File: config.mk
export PLATFORM = ihp-sg13g2
export DESIGN_NAME = bank_writer
export DESIGN_NICKNAME = d
export VERILOG_FILES = /design/src/rtl/line_buf_pkg.sv /design/src/rtl/bank_writer.sv
export SDC_FILE = /design/constraint.sdc
export NUM_CORES = 1
export LEC_CHECK = 0
export BUFFER_PORTS_ARGS = -buffer_cell sg13g2_buf_2
export CAP_MARGIN = 15
export CORE_ASPECT_RATIO = 1.1
export CORE_MARGIN = 18
export CORE_UTILIZATION = 54
export CTS_CLUSTER_DIAMETER = 150
export DETAILED_ROUTE_END_ITERATION = 6
export PLACE_DENSITY = 0.86
export REMOVE_ABC_BUFFERS = 1
export SYNTH_ARGS = -nofsm -noshare
export SYNTH_HDL_FRONTEND = slang
export SYNTH_SLANG_ARGS = --single-unit
File: constraint.sdc
create_clock -name clk -period 2.3 [get_ports clk]
set_input_delay 0.23 -clock clk [delete_from_list [all_inputs] [get_ports clk]]
set_output_delay 0.23 -clock clk [all_outputs]
set_load 0.005 [all_outputs]
File: src/rtl/line_buf_pkg.sv
// Shared types for the POY-bank line buffer: bank index, writer FSM states
// and the round-robin bank pointer increment.
package line_buf_pkg;

  localparam int BANK_W = 2;

  typedef logic [BANK_W-1:0] bank_idx_t;

  typedef enum logic {
    FILL  = 1'b0,
    STALL = 1'b1
  } wr_state_t;

  // Wraps to bank 0 after the last populated bank.
  function automatic bank_idx_t next_bank(input bank_idx_t idx, input int unsigned poy);
    return (idx == bank_idx_t'(poy - 1)) ? '0 : bank_idx_t'(idx + 1'b1);
  endfunction

endpackage

File: src/rtl/bank_writer.sv
// Write-side router for the POY-bank line buffer: steers accepted rows into
// banks round-robin and presents the oldest full bank to the read side.
module bank_writer
  import line_buf_pkg::*;
#(
  parameter int DW    = 1,
  parameter int POY   = 3,
  parameter int BUFW  = 32,
  parameter int DEPTH = 4,
  localparam int AW   = $clog2(DEPTH)
) (
  input  logic          clk,
  input  logic          rst,
  input  logic          clear,
  input  logic [DW-1:0] idata [BUFW],
  input  logic          ivalid,
  output logic          iready,
  output logic [POY-1:0] wen,
  output logic [AW-1:0] waddr,
  output logic [DW-1:0] wdata [BUFW],
  output logic [POY-1:0] bank_full,
  output logic [1:0]    rd_bank,
  output logic          rd_valid,
  input  logic          rd_release,
  output logic          o_dbg_state
);

  // Row stream: a row transfers on a cycle where ivalid && iready; iready
  // depends only on the FSM state, and the producer holds the row while low.

  wr_state_t       r_state;
  wr_state_t       w_next_state;
  bank_idx_t       r_wr_bank;
  bank_idx_t       r_rd_bank;
  logic [AW-1:0]   r_wr_row;
  logic [POY-1:0]  r_bank_full;
  logic [POY-1:0]  r_wen;
  logic [AW-1:0]   r_waddr;
  logic [DW-1:0]   r_wdata [BUFW];

  logic            w_accept;
  logic            w_release;
  logic            w_last_row;
  bank_idx_t       w_new_wr_bank;
  logic [POY-1:0]  w_set;
  logic [POY-1:0]  w_clr;
  logic [POY-1:0]  w_full_after;
  logic [POY-1:0]  w_wen_nxt;

  always_comb begin
    w_accept      = (r_state == FILL) && ivalid;
    w_release     = rd_release && r_bank_full[r_rd_bank];
    w_last_row    = (r_wr_row == AW'(DEPTH - 1));
    w_new_wr_bank = next_bank(r_wr_bank, POY);
    // A bank becomes full once its last row has actually been written.
    w_set         = (r_waddr == AW'(DEPTH - 1)) ? r_wen : '0;
    w_clr         = '0;
    if (w_release) w_clr[r_rd_bank] = 1'b1;
    w_full_after  = (r_bank_full | w_set) & ~w_clr;
    w_wen_nxt     = '0;
    if (w_accept) w_wen_nxt[r_wr_bank] = 1'b1;
  end

  always_ff @(posedge clk) begin
    if (rst || clear) r_state <= FILL;
    else              r_state <= w_next_state;
  end

  always_comb begin
    w_next_state = r_state;
    case (r_state)
      FILL:    if (w_accept && w_last_row && w_full_after[w_new_wr_bank]) w_next_state = STALL;
      STALL:   if (!r_bank_full[r_wr_bank]) w_next_state = FILL;
      default: w_next_state = FILL;
    endcase
  end

  always_comb begin
    iready      = (r_state == FILL);
    o_dbg_state = logic'(r_state);
  end

  always_ff @(posedge clk) begin
    if (rst || clear) begin
      r_wr_bank   <= '0;
      r_rd_bank   <= '0;
      r_wr_row    <= '0;
      r_bank_full <= '0;
      r_wen       <= '0;
      r_waddr     <= '0;
      for (int i = 0; i < BUFW; i++) r_wdata[i] <= '0;
    end else begin
      r_wen       <= w_wen_nxt;
      r_bank_full <= (r_bank_full & ~w_clr) | w_set;
      if (w_release) r_rd_bank <= next_bank(r_rd_bank, POY);
      if (w_accept) begin
        r_waddr <= r_wr_row;
        r_wdata <= idata;
        if (w_last_row) begin
          r_wr_row  <= '0;
          r_wr_bank <= w_new_wr_bank;
        end else begin
          r_wr_row  <= r_wr_row + 1'b1;
        end
      end
    end
  end

  assign wen       = r_wen;
  assign waddr     = r_waddr;
  assign wdata     = r_wdata;
  assign bank_full = r_bank_full;
  assign rd_bank   = r_rd_bank;
  assign rd_valid  = r_bank_full[r_rd_bank];

endmodule

Word level (Yosys, flattened, before mapping)

Index checks and enable logic that the tools add are counted.

Add/subtract/negate cells: 3
$mul: 0
Div/mod/pow operators: 0
$lt $le $gt $ge: 5
Eq/ne operators: 4
Shift operators: 0
Muxes and demuxes: 18
Bitwise operators: 7
Reduce and logical (&&, ||, !) cells: 9

Operators by type and width:

| kind                                                              | count |
|---|---|
| less-than comparator 2 x 3 -> 1 bit, second input constant        | 3 |
| == test 2 bit, second input constant                              | 4 |
| two-way mux 1 bit                                                 | 7 |
| adder 2 x 1 -> 2 bit, second input constant                       | 3 |
| bitwise AND 3 bit                                                 | 2 |
| binary-select mux 1 bit (select 2 bit)                            | 3 |
| logical AND 1 bit                                                 | 6 |
| two-way mux 2 bit                                                 | 3 |
| two-way mux 3 bit                                                 | 2 |
| bitwise OR 3 bit                                                  | 2 |
| demux 1 bit (select 2 bit)                                        | 2 |
| greater-or-equal comparator 2 x 1 -> 1 bit, second input constant | 2 |
| NOT 3 bit                                                         | 1 |
| NOT 1 bit                                                         | 2 |
| case mux 1 bit (2 select lines)                                   | 1 |
| AND reduction 2 bit                                               | 1 |
| OR reduction 2 bit                                                | 1 |
| logical OR 1 bit                                                  | 1 |

Bits in registers: 47
Latch bits: 0
Bits in writable memories: 0
Bits in read-only memories: 0
Word-level logic and storage cells: 85
Memories: 0

Longest topological paths before layout

Gate-level depths: netlist (run 1).

Depth after elaboration: 12
Depth in mapped cells: 6
Depth with buffers taken out: 4

Least setup slack after synthesis (run 1)

Ideal clock, no wire load.

Kind: in2reg
From: input ivalid
To: register r_state, in the netlist o_dbg_state
Setup time: 0.117 ns
Arrival time: 0.805 ns
Data required time: 2.183 ns
Setup slack: 1.378 ns
Stages on the path: 5
Path buffers: 1
Cell sequence: nor2b_2 -> buf_8 -> nand4_1 -> nor4_1 -> a21o_1

Word-level cells in the longest chain between the ends: 5

Ends and longest elaborated chain:

| what                            | RTL line          | text |
|---|---|---|
| start: declaration              | bank_writer.sv:16 | `input logic ivalid,` |
| logical AND 1 bit               | bank_writer.sv:51 | `w_accept = (r_state == FILL) && ivalid;` |
| logical AND 1 bit (2 in a row)  | bank_writer.sv:72 | `FILL: if (w_accept && w_last_row && w_full_after[w_new_wr_bank]) w_next_state = STALL;` |
| two-way mux 1 bit               | bank_writer.sv:72 |  |
| case mux 1 bit (2 select lines) | bank_writer.sv:71 | `case (r_state)` |
| end signal: assignment          | bank_writer.sv:66 | `else r_state <= w_next_state;` |
| end: declaration                | bank_writer.sv:31 | `wr_state_t r_state;` |

No other way between the ends.
A chain may end at the register's enable or synchronous reset.

Final worst setup path (run 1)

From: register r_state, in the netlist o_dbg_state
To: register r_wdata, in the netlist wdata[26]

Word-level cells in the longest chain between the ends: 2

Ends and longest elaborated chain:

| what                   | RTL line          | text |
|---|---|---|
| NOT 1 bit              | -                 |  |
| logical AND 1 bit      | bank_writer.sv:51 |  |
| end signal: assignment | bank_writer.sv:98 | `r_wdata <= idata;` |
| end: declaration       | bank_writer.sv:39 | `logic [DW-1:0] r_wdata [BUFW];` |

No other way between the ends.

==> results of run 1 <==
==> metrics by stage <==
step	total power (W)	util [%]	setup WS (ps)
detailed placement	0.001231	70.82	998.2
finish	0.001532	72.79	1129
CTS	0.001537	72.79	1128
floorplan	0.001180	-	1063
global placement	0.001228	70.82	1043
global route	0.001580	72.79	1013
==> worst max path at each step <==
| stage | endpoint | slack, ps | cells after the start |
|---|---|---|---|
| 2_1_floorplan | o_dbg_state | 1060 | 4 |
| 3_3_place_gp | wdata[9] | 1040 | 7 |
| 3_5_place_dp | wdata[26] | 1000 | 7 |
| 4_1_cts | wdata[26] | 1130 | 6 |
| 5_1_grt | wdata[24] | 1010 | 6 |
| 6_report | wdata[26] | 1130 | 6 |
==> registers in the layout, indices dropped and copies added, names as in the netlist <==
register and cells:
wdata 32, bank_full 3, wen 3, r_wr_bank 2
r_wr_row 2, rd_bank 2, waddr 2, o_dbg_state 1
==> power breakdown <==
group	internal, W	total [W]	switching (W)
Combinational	0.0000370	0.0000869	0.0000498
Clock	0.000145	0.000313	0.000168
Sequential	0.00112	0.00113	0.00000651
==> synth_stat cells (2+ instances only) <==
| cell type | instances | area share [%] |
|---|---|---|
| a21o_1 | 2 | 0.67 |
| inv_1 | 4 | 0.57 |
| a22oi_1 | 3 | 0.85 |
| nand2b_1 | 4 | 0.95 |
| nor2b_1 | 3 | 0.71 |
| mux2_1 | 3 | 1.4 |
| nor2_1 | 7 | 1.3 |
| nand3b_1 | 2 | 0.67 |
| o21ai_1 | 4 | 0.95 |
| dfrbpq_1 | 47 | 60 |
| and3_1 | 2 | 0.67 |
| nand2_1 | 70 | 13 |
| and2_1 | 2 | 0.48 |
| buf_1 | 8 | 1.5 |
| a21oi_1 | 38 | 9.0 |
| buf_2 | 4 | 0.95 |
| nand3_1 | 3 | 0.71 |
| or2_1 | 2 | 0.48 |
| nor3_1 | 5 | 1.2 |
==> cell type report <==
type	count	share of cell area, %
clock inverters	1	0.1080
flip-flops and latches	47	45.66
clock buffers	9	2.591
tie cells	47	6.765
multi-input cells	157	27.13
repair buffers	100	17.31
inverters	4	0.4318
==> worst min-delay path: stages <==
cell	delay, ps
buf_2	60
nand2_1	30
a21oi_1	50
==> cells by family (layout without fill, tap and decap cells) <==
kind of cell | count (synthesis) | in the layout | share of synthesized area (%)
mux | 3 | 3 | 1.426
flops | 47 | 47 | 60.32
simple gates | 104 | 104 | 21.77
buf+inv | 17 | 114 | 3.660
xor+xnor | 2 | 2 | 0.7605
other cells | 1 | 47 | 0.1901
compound gates | 48 | 48 | 11.88
==> per-layer routing <==
layer / track usage, % / wire (um)
Metal2: 19.97 / 4230
Metal3: 12.28 / 3471
Metal4: 0 / 133
Metal5: 0 / 0
==> reports/metrics.yaml, run 1 <==
die:
  die_h_um: 124.2
  taps: 0
  placementRows: 23
  ios: 82
  die-area_um2: 14430
  chipWidth_um: 116.2
  coreArea_um2: 6927
  initial_core_util_pct: 55.11
grt:
  antenna_found_initial: 0
  grt_start_max_net_pins: 9
  gr-total-overflow: 0
  grt_pass1_vias: 1982
  grt_pass1_wl_mm: 12.52
  grt_use_total_pct: 7.810
critical_path:
  timing.rr.end: "wdata[26]"
  cpMostUsedCell: "buf_1"
  path_cells: "nor2b_2 -> buf_1 -> buf_1 -> buf_1 -> nand2_1 -> a21oi_1"
  r2r_start: "o_dbg_state"
  critPathLaunch: "o_dbg_state"
  cp-end-kind: "flip-flop"
  critical_path_class: "reg2reg"
  slowest_stage: "dfrbpq_1"
  arrival_ps: 1270
  startpoint_type: "flip-flop"
  worstPathRequired_ps: 2400
  crit_buf_inv: 3
  reg2reg_slack_ps: 1130
  critPathTopFamily: "buffers and inverters"
  ff2ff_path_depth: 6
  critPathMaxFanout: 8
  max_stage_delay_ps: 200
cts:
  post_cts_resized: 0
  cts_tree: "built"
  clk_pin_slew_ps: 50
  holdBufCountCts: 0
  postCtsSetupRepairBufs: 0
  htreeDepth: 3
  clockBufferDepth: 2
  cts-root-buf: "buf_4"
  cts.sinks: 47
  cts_made_buffers: 9
  worstSkewPairLatency_ps: 230
synth:
  synth_flop_cell: "dfrbpq_1"
  netlist_instances: 222
  synth_seq_cells: 47
  seq_area_frac_synth_pct: 60.32
  yosys_warnings: 1
  synthDistinctLibCells: 28
  syn_area_per_cell_um2: 17.20
  syn_area_um2: 3817
timing:
  hold_viol_final: 0
  tightest_slew_ps: 163.7
  fin_crit_ps: 1171
  drv_slew: 0
  max_freq_mhz: 854.0
  fanout_violations: 0
  rsz0062_at_grt: "false"
  clock_skew_ps: 3.681
  timing.hold.ws_ps: 167.7
  post-route-period-util_pct: 50.91
  finalSetupViolations: 0
  finalSetupTns_ps: 0
  slew_headroom_pct: 93.47
power_and_ir_drop:
  p_leak_nw: 141.3
  cellPowerDensity_nw_per_um2: 303.8
  ir_drop_mv: 3.262
finish:
  most-common-layout-cells: "buf_2 (81), nand2_1 (70), dfrbpq_1 (47), tiehi (47), a21oi_1 (38)"
  layoutNonFillerInstCount: 365
  antenna_cells: 0
  multi_input_area_um2: 1368
  stdcell_area_um2: 5042
  drive_gt1_share_pct: 24.93
  final_common_cell: "buf_2"
  final_net_count: 403
  regArea_um2: 2302
  nFillCells: 338
  area_delta_synth_final_pct: 32.08
detailed_routing:
  wl_per_cell_um: 21.47
  first_pass_iters: 4
  drcViolationCount: 0
  ant_nets: 0
  viasPerCell: 5.118
  wl_mm: 7.835
  vias: 1868
  drt_iter0_drc: 144
hold_path:
  hp-start: "idata[11]"
  worstHoldPathCells: 3
  min_path_type: "in2reg"
  holdPathEnd: "wdata[11]"
placement:
  hpwl_mm: 6.465
  portBuffers: 81
  routabilityCongestion: 0.5345
  dp.cells: 355
  placed_cell_area_um2: 4906
flow_run:
  drv_cap: 0
status:
  outcome: "complete, no violations"
(Power assumes the default switching activity.)
==> run 2: changes to the inputs <==
- ABC_AREA: default -> 1
- CORE_UTILIZATION: 54 -> 45
- PLACE_DENSITY: 0.86 -> 0.76
- clock period: 2.3 -> 1 ns (I/O delays scaled with it)
==> reports/metrics.yaml, run 2 <==
critical_path:
  startpoint_type: "flip-flop"  # unchanged
  critical_path_class: "reg2reg"  # unchanged
  worstPathRequired_ps: 1110  # was 2400 ps
  critPathMaxFanout: 6  # was 8
  arrival_ps: 1080  # was 1270 ps
  cp-end-kind: "flip-flop"  # unchanged
synth:
  synth_top_cells_by_count: "dfrbpq_1 (47), a21oi_1 (43), inv_1 (43)"  # was nand2_1 (70), dfrbpq_1 (47), a21oi_1 (38)
  post-synth-top-count-cell: "dfrbpq_1"  # was nand2_1
  seq_area_frac_synth_pct: 61.01  # was 60.32%
  netlist_instances: 229  # was 222
  synth_flop_cell: "dfrbpq_1"  # unchanged
  synthTopCellsByArea: "dfrbpq_1 (61%), a21oi_1 (10%), o21ai_1 (8.4%)"  # was dfrbpq_1 (60%), nand2_1 (13%), a21oi_1 (9.0%)
  syn_area_per_cell_um2: 16.48  # was 17.20 um2
  syn_area_um2: 3774  # was 3817 um2
  synth_top_area_share_pct: 61.01  # was 60.32%
  synth_seq_cells: 47  # unchanged
  synthDistinctLibCells: 20  # was 28
  yosys_warnings: 1  # unchanged
  yosys.area.top_type: "dfrbpq_1"  # unchanged
grt:
  grt_pass1_wl_mm: 11.61  # was 12.52 mm
  grt_pass1_vias: 1861  # was 1,982
  grt_start_max_net_pins: 9  # unchanged
  antenna_found_initial: 0  # unchanged
  grt_use_total_pct: 6.439  # was 7.810%
  gr-total-overflow: 0  # unchanged
detailed_routing:
  ant_nets: 0  # unchanged
  wl_mm: 7.372  # was 7.835 mm
  drt_iter0_drc: 131  # was 144
  first_pass_iters: 4  # unchanged
  drcViolationCount: 0  # unchanged
  viasPerCell: 4.864  # was 5.118
  wl_per_cell_um: 19.35  # was 21.47 um
  vias: 1853  # was 1,868
timing:
  fin_crit_ps: 964.7  # was 1171 ps
  post-route-period-util_pct: 96.47  # was 50.91%
  clock_skew_ps: 3.067  # was 3.681 ps
  hold_viol_final: 0  # unchanged
  worst_slack_ps: 35.34  # was 1129 ps
  finalSetupViolations: 0  # unchanged
  drv_slew: 0  # unchanged
  tightest_slew_ps: 196.3  # was 163.7 ps
  slew_headroom_pct: 92.17  # was 93.47%
  fanout_violations: 0  # unchanged
  rsz0062_at_grt: "true"  # was false
  max_freq_mhz: 1037  # was 854.0 MHz
hold_path:
  min_path_type: "in2reg"  # unchanged
status:
  outcome: "complete, no violations"  # unchanged
die:
  die-area_um2: 16280  # was 14,430 um2
  initial_core_util_pct: 45.97  # was 55.11%
  placementRows: 25  # was 23
  taps: 0  # unchanged
  ios: 82  # unchanged
  chipWidth_um: 123.3  # was 116.2 um
  die_h_um: 132.1  # was 124.2 um
  coreArea_um2: 8210  # was 6927 um2
finish:
  area_delta_synth_final_pct: 36.88  # was 32.08%
  final_net_count: 419  # was 403
  most-common-layout-cells: "buf_2 (85), tiehi (47), inv_1 (44), dfrbpq_1 (44), a21oi_1 (43)"  # was buf_2 (81), nand2_1 (70), dfrbpq_1 (47), tiehi (47), a21oi_1 (38)
  nFillCells: 434  # was 338
  layoutNonFillerInstCount: 381  # was 365
  largest_reg_flops: 32  # unchanged
  antenna_cells: 0  # unchanged
  final_common_cell: "buf_2"  # unchanged
  drive_gt1_share_pct: 29.92  # was 24.93%
flow_run:
  drv_cap: 0  # unchanged
power_and_ir_drop:
  p_leak_nw: 216.9  # was 141.3 nW
  ir_drop_mv: 4.994  # was 3.262 mV
  cellPowerDensity_nw_per_um2: 691.5  # was 303.8 nW/um2
cts:
  htreeDepth: 3  # unchanged
  cts.sinks: 47  # unchanged
  clk_pin_slew_ps: 50  # about the same
  cts-root-buf: "buf_4"  # unchanged
  holdBufCountCts: 0  # unchanged
  cts_tree: "built"  # unchanged
  clockBufferDepth: 2  # unchanged
  cts_made_buffers: 9  # unchanged
  worstSkewPairLatency_ps: 230  # about the same
placement:
  hpwl_mm: 6.096  # was 6.465 mm
  portBuffers: 81  # unchanged
  dpl_worst_slack_ps: 4.515  # was 998.2 ps
  dp.cells: 365  # was 355
  routabilityCongestion: 0.5390  # was 0.5345
-- run 2: cell types whose count changed after synthesis, sizes merged, moves of 3 or more --
cell	before	now
nand2b	4	0
o21ai	4	35
a22oi	3	0
nor2	7	10
inv	4	47
nand2	70	14
nor2b	4	0
a21oi	38	45
mux2	3	0
nand3	3	11
-- run 2: kinds of logic (layout without fill, tap and decap cells) --
family                 count (synthesis)  in the layout  synth area share (%)
other                                  1             47                0.1923
DFF                                   47             47                 61.01
and+or+nand+nor                       42             42                 9.519
buffers and inverters                 59            165                 9.760
AOI/OAI and AO/OA                     80             80                 19.52
-- run 2: metal layers --
metal / global-route usage, % / wire, um / vias to the layer above
Metal2: 16.81 / 4019 / 791
Metal1: - / - / 1036
Metal3: 9.882 / 3253 / 26
Metal5: 0 / 0 / -
Metal4: 0 / 99 / 0
-- run 2: timing repair --
action	in CTS	in global routing
setup buffers	1	5
resized for setup	2	2
setup endpoints to repair	1	2
pin swaps	3	4
-- run 2: layout make-up --
cell class                      count  area, um2  share of cell area, %
Tie cell                           47      341.1                  6.603
Timing Repair Buffer              108       1011                  19.56
Sequential cell                    47       2308                  44.68
Inverter                           47      270.3                  5.234
Clock buffer                        9      130.6                  2.529
Clock inverter                      1      5.443                 0.1054
Multi-Input combinational cell    122       1100                  21.29
-- run 2: final timing paths --
path | to | slack, ps | start | cells past startpoint
min | wdata[15] | 70 | idata[15] | 3
max | o_dbg_state | 40 | rd_bank[1] | 8
min reg2reg | wdata[17] | 290 | wdata[17] | 2
max reg2reg | o_dbg_state | 40 | rd_bank[1] | 8
-- run 2: metrics by stage --
step / power [W] / instance area [um2] / TNS [ps] / hold slack, ps / utilization (%)
floorplan: 0.002738 / 4010 / -6271 / 241.7 / -
global placement: 0.002878 / 4977 / 0 / 274.1 / 60.62
detailed placement: 0.002883 / 4977 / 0 / 277.3 / 60.62
CTS: 0.003596 / 5124 / 0 / 68.30 / 62.41
global route: 0.003693 / 5166 / -49.59 / 64.23 / 62.92
finish: 0.003572 / 5166 / 0 / 73.61 / 62.92
-- run 2: where the power goes --
group / switching, W / internal (W) / total [W]
Combinational: 0.000122 / 0.000109 / 0.000230
Sequential: 0.0000168 / 0.00260 / 0.00262
Clock: 0.000388 / 0.000334 / 0.000721
Total: 0.000526 / 0.00305 / 0.00357
-- run 2: critical path: stages (launching register included) --
cell	delay [ps]
dfrbpq_2	210
nor2_2	90
nand2_2	60
nand3_1	80
nand3_1	160
nand2_1	80
nand3_1	70
nand2_1	50
a21oi_2	50
==> run 3: changes to the inputs <==
- CORE_UTILIZATION: 45 -> 35
- PLACE_DENSITY: 0.76 -> 0.61
==> reports/metrics.yaml, run 3 (synthesis gave the netlist of run 2 again) <==
detailed_routing:
  wl_per_cell_um: 19.92  # was 19.35 um
  wl_mm: 7.689  # was 7.372 mm
  first_pass_iters: 4  # unchanged
  vias: 1826  # was 1,853
  ant_nets: 0  # unchanged
  wl_metal3_mm: 3.734  # was 3.253 mm
  top_layer: "Metal4"  # unchanged
  dr_wl_metal4_um: 33  # was 99 um
  drcViolationCount: 0  # unchanged
  drt_iter0_drc: 55  # was 131
  wl_metal2_mm: 3.921  # was 4.019 mm
  viasPerCell: 4.731  # was 4.864
finish:
  largest_reg_flops: 32  # unchanged
  drive_gt1_share_pct: 29.79  # was 29.92%
  nFillCells: 632  # was 434
  most-common-layout-cells: "buf_2 (90), tiehi (47), dfrbpq_1 (45)"  # was buf_2 (85), tiehi (47), inv_1 (44), dfrbpq_1 (44), a21oi_1 (43)
  final_net_count: 424  # was 419
  area_delta_synth_final_pct: 36.44  # was 36.88%
  layoutNonFillerInstCount: 386  # was 381
  antenna_cells: 0  # unchanged
  final_common_cell: "buf_2"  # unchanged
  regArea_um2: 2306  # was 2308 um2
  fin_util_pct: 49.44  # was 62.92%
  stdcell_area_um2: 5149  # was 5166 um2
  multi_input_area_um2: 1100  # unchanged
critical_path:
  cpMostUsedCell: "nand3_1"  # unchanged
  worstPathRequired_ps: 900  # was 1110 ps
  slowest_stage: "dfrbpq_2"  # unchanged
  critical_path_class: "reg2out"  # was reg2reg
  startpoint_type: "flip-flop"  # unchanged
  max_stage_delay_ps: 230  # was 210 ps
  path_cells: "inv_4 -> nand3_1 -> nand3_1 -> buf_1 -> buf_2"  # was nor2_2 -> nand2_2 -> nand3_1 -> nand3_1 -> nand2_1 -> nand3_1 -> nand2_1 -> a21oi_2
  reg2reg_slack_ps: 40  # about the same
  timing.rr.end: "o_dbg_state"  # unchanged
  cp-end-kind: "primary output"  # was flip-flop
  arrival_ps: 870  # was 1080 ps
  r2r_start: "rd_bank[1]"  # unchanged
  ff2ff_path_depth: 7  # was 8
  critPathMaxFanout: 5  # was 6
placement:
  placed_cell_area_um2: 4939  # was 4977 um2
  dpl_worst_slack_ps: 44.88  # was 4.515 ps
  hpwl_mm: 6.166  # was 6.096 mm
  dp.cells: 369  # was 365
  portBuffers: 81  # unchanged
  routabilityCongestion: 0.5240  # was 0.5390
die:
  coreArea_um2: 10410  # was 8210 um2
  die-area_um2: 19560  # was 16,280 um2
  die_h_um: 144.9  # was 132.1 um
  chipWidth_um: 135.0  # was 123.3 um
  ios: 82  # unchanged
  placementRows: 28  # was 25
  taps: 0  # unchanged
  initial_core_util_pct: 36.24  # was 45.97%
cts:
  clk_pin_slew_ps: 50  # about the same
  cts_made_buffers: 9  # unchanged
  worstSkewPairLatency_ps: 230  # about the same
  cts_tree: "built"  # unchanged
  cts-root-buf: "buf_4"  # unchanged
  holdBufCountCts: 0  # unchanged
  clockBufferDepth: 2  # unchanged
  cts.sinks: 47  # unchanged
  htreeDepth: 3  # unchanged
timing:
  hold_viol_final: 0  # unchanged
  tightest_slew_ps: 160.7  # was 196.3 ps
  post-route-period-util_pct: 97.35  # was 96.47%
  drv_slew: 0  # unchanged
  clock_skew_ps: 3.883  # was 3.067 ps
  slew_headroom_pct: 93.59  # was 92.17%
  max_freq_mhz: 1027  # was 1037 MHz
  worst_slack_ps: 26.48  # was 35.34 ps
  rsz0062_at_grt: "true"  # unchanged
  finalSetupViolations: 0  # unchanged
  fin_crit_ps: 973.5  # was 964.7 ps
  fanout_violations: 0  # unchanged
grt:
  gr-total-overflow: 0  # unchanged
  grt_pass1_vias: 1926  # was 1,861
  grt_use_total_pct: 5.460  # was 6.439%
  grt_pass1_wl_mm: 11.74  # was 11.61 mm
  antenna_found_initial: 0  # unchanged
  grt_start_max_net_pins: 9  # unchanged
power_and_ir_drop:
  p_leak_nw: 348.5  # was 216.9 nW
  cellPowerDensity_nw_per_um2: 693.5  # was 691.5 nW/um2
  ir_drop_mv: 5.463  # was 4.994 mV
hold_path:
  hp-start: "idata[13]"  # was idata[15]
  holdPathEnd: "wdata[13]"  # was wdata[15]
  min_path_type: "in2reg"  # unchanged
  worstHoldPathCells: 3  # unchanged
flow_run:
  drv_cap: 0  # unchanged
status:
  outcome: "complete, no violations"  # unchanged
run 3: where the power goes:
group	internal [W]	switching (W)
Sequential	0.00260	0.0000168
Combinational	0.0000998	0.000122
Clock	0.000334	0.000395
run 3: timing repair:
item                                    4_1_cts  5_1_grt
endpoints found under the setup margin        0       18
gates resized for setup                       0       11
setup buffers                                 0        7
run 3: area by class of cell:
cell class / count / share of cell area, %
Clock buffer: 9 / 2.537
Clock inverter: 1 / 0.1057
Inverter: 47 / 5.356
Multi-Input combinational cell: 122 / 21.35
Sequential cell: 47 / 44.78
Tie cell: 47 / 6.624
Timing Repair Buffer: 113 / 19.24
run 3: worst max path at each step:
stage | from | end | depth (start not counted)
3_3_place_gp | rd_bank[1] | o_dbg_state | 7
3_5_place_dp | o_dbg_state | wdata[18] | 6
4_1_cts | rd_bank[1] | o_dbg_state | 8
5_1_grt | rd_bank[1] | rd_valid | 5
6_report | rd_bank[0] | rd_valid | 5
2_1_floorplan | o_dbg_state | o_dbg_state | 9
run 3: worst max-delay path, delay by kind of cell (launching register included):
kind                   cells  cell delay, ps
buffers and inverters      3             210
DFF                        1             230
and+or+nand+nor            2             210
run 3: metal layers:
layer | vias to the layer above | track usage [%]
Metal3 | 10 | 9.594
Metal5 | - | 0
Metal4 | 0 | 0
Metal1 | 1044 | -
Metal2 | 772 | 12.47
run 3: per-stage QoR:
step                      hold WS (ps)  TNS (ps)  power [W]
after floorplan                  241.7     -6271   0.002738
after global placement           275.5         0   0.002868
after detailed placement         278.0         0   0.002873
after CTS                        60.97         0   0.003614
after global routing             47.94    -109.2   0.003721
final                            72.23         0   0.003571
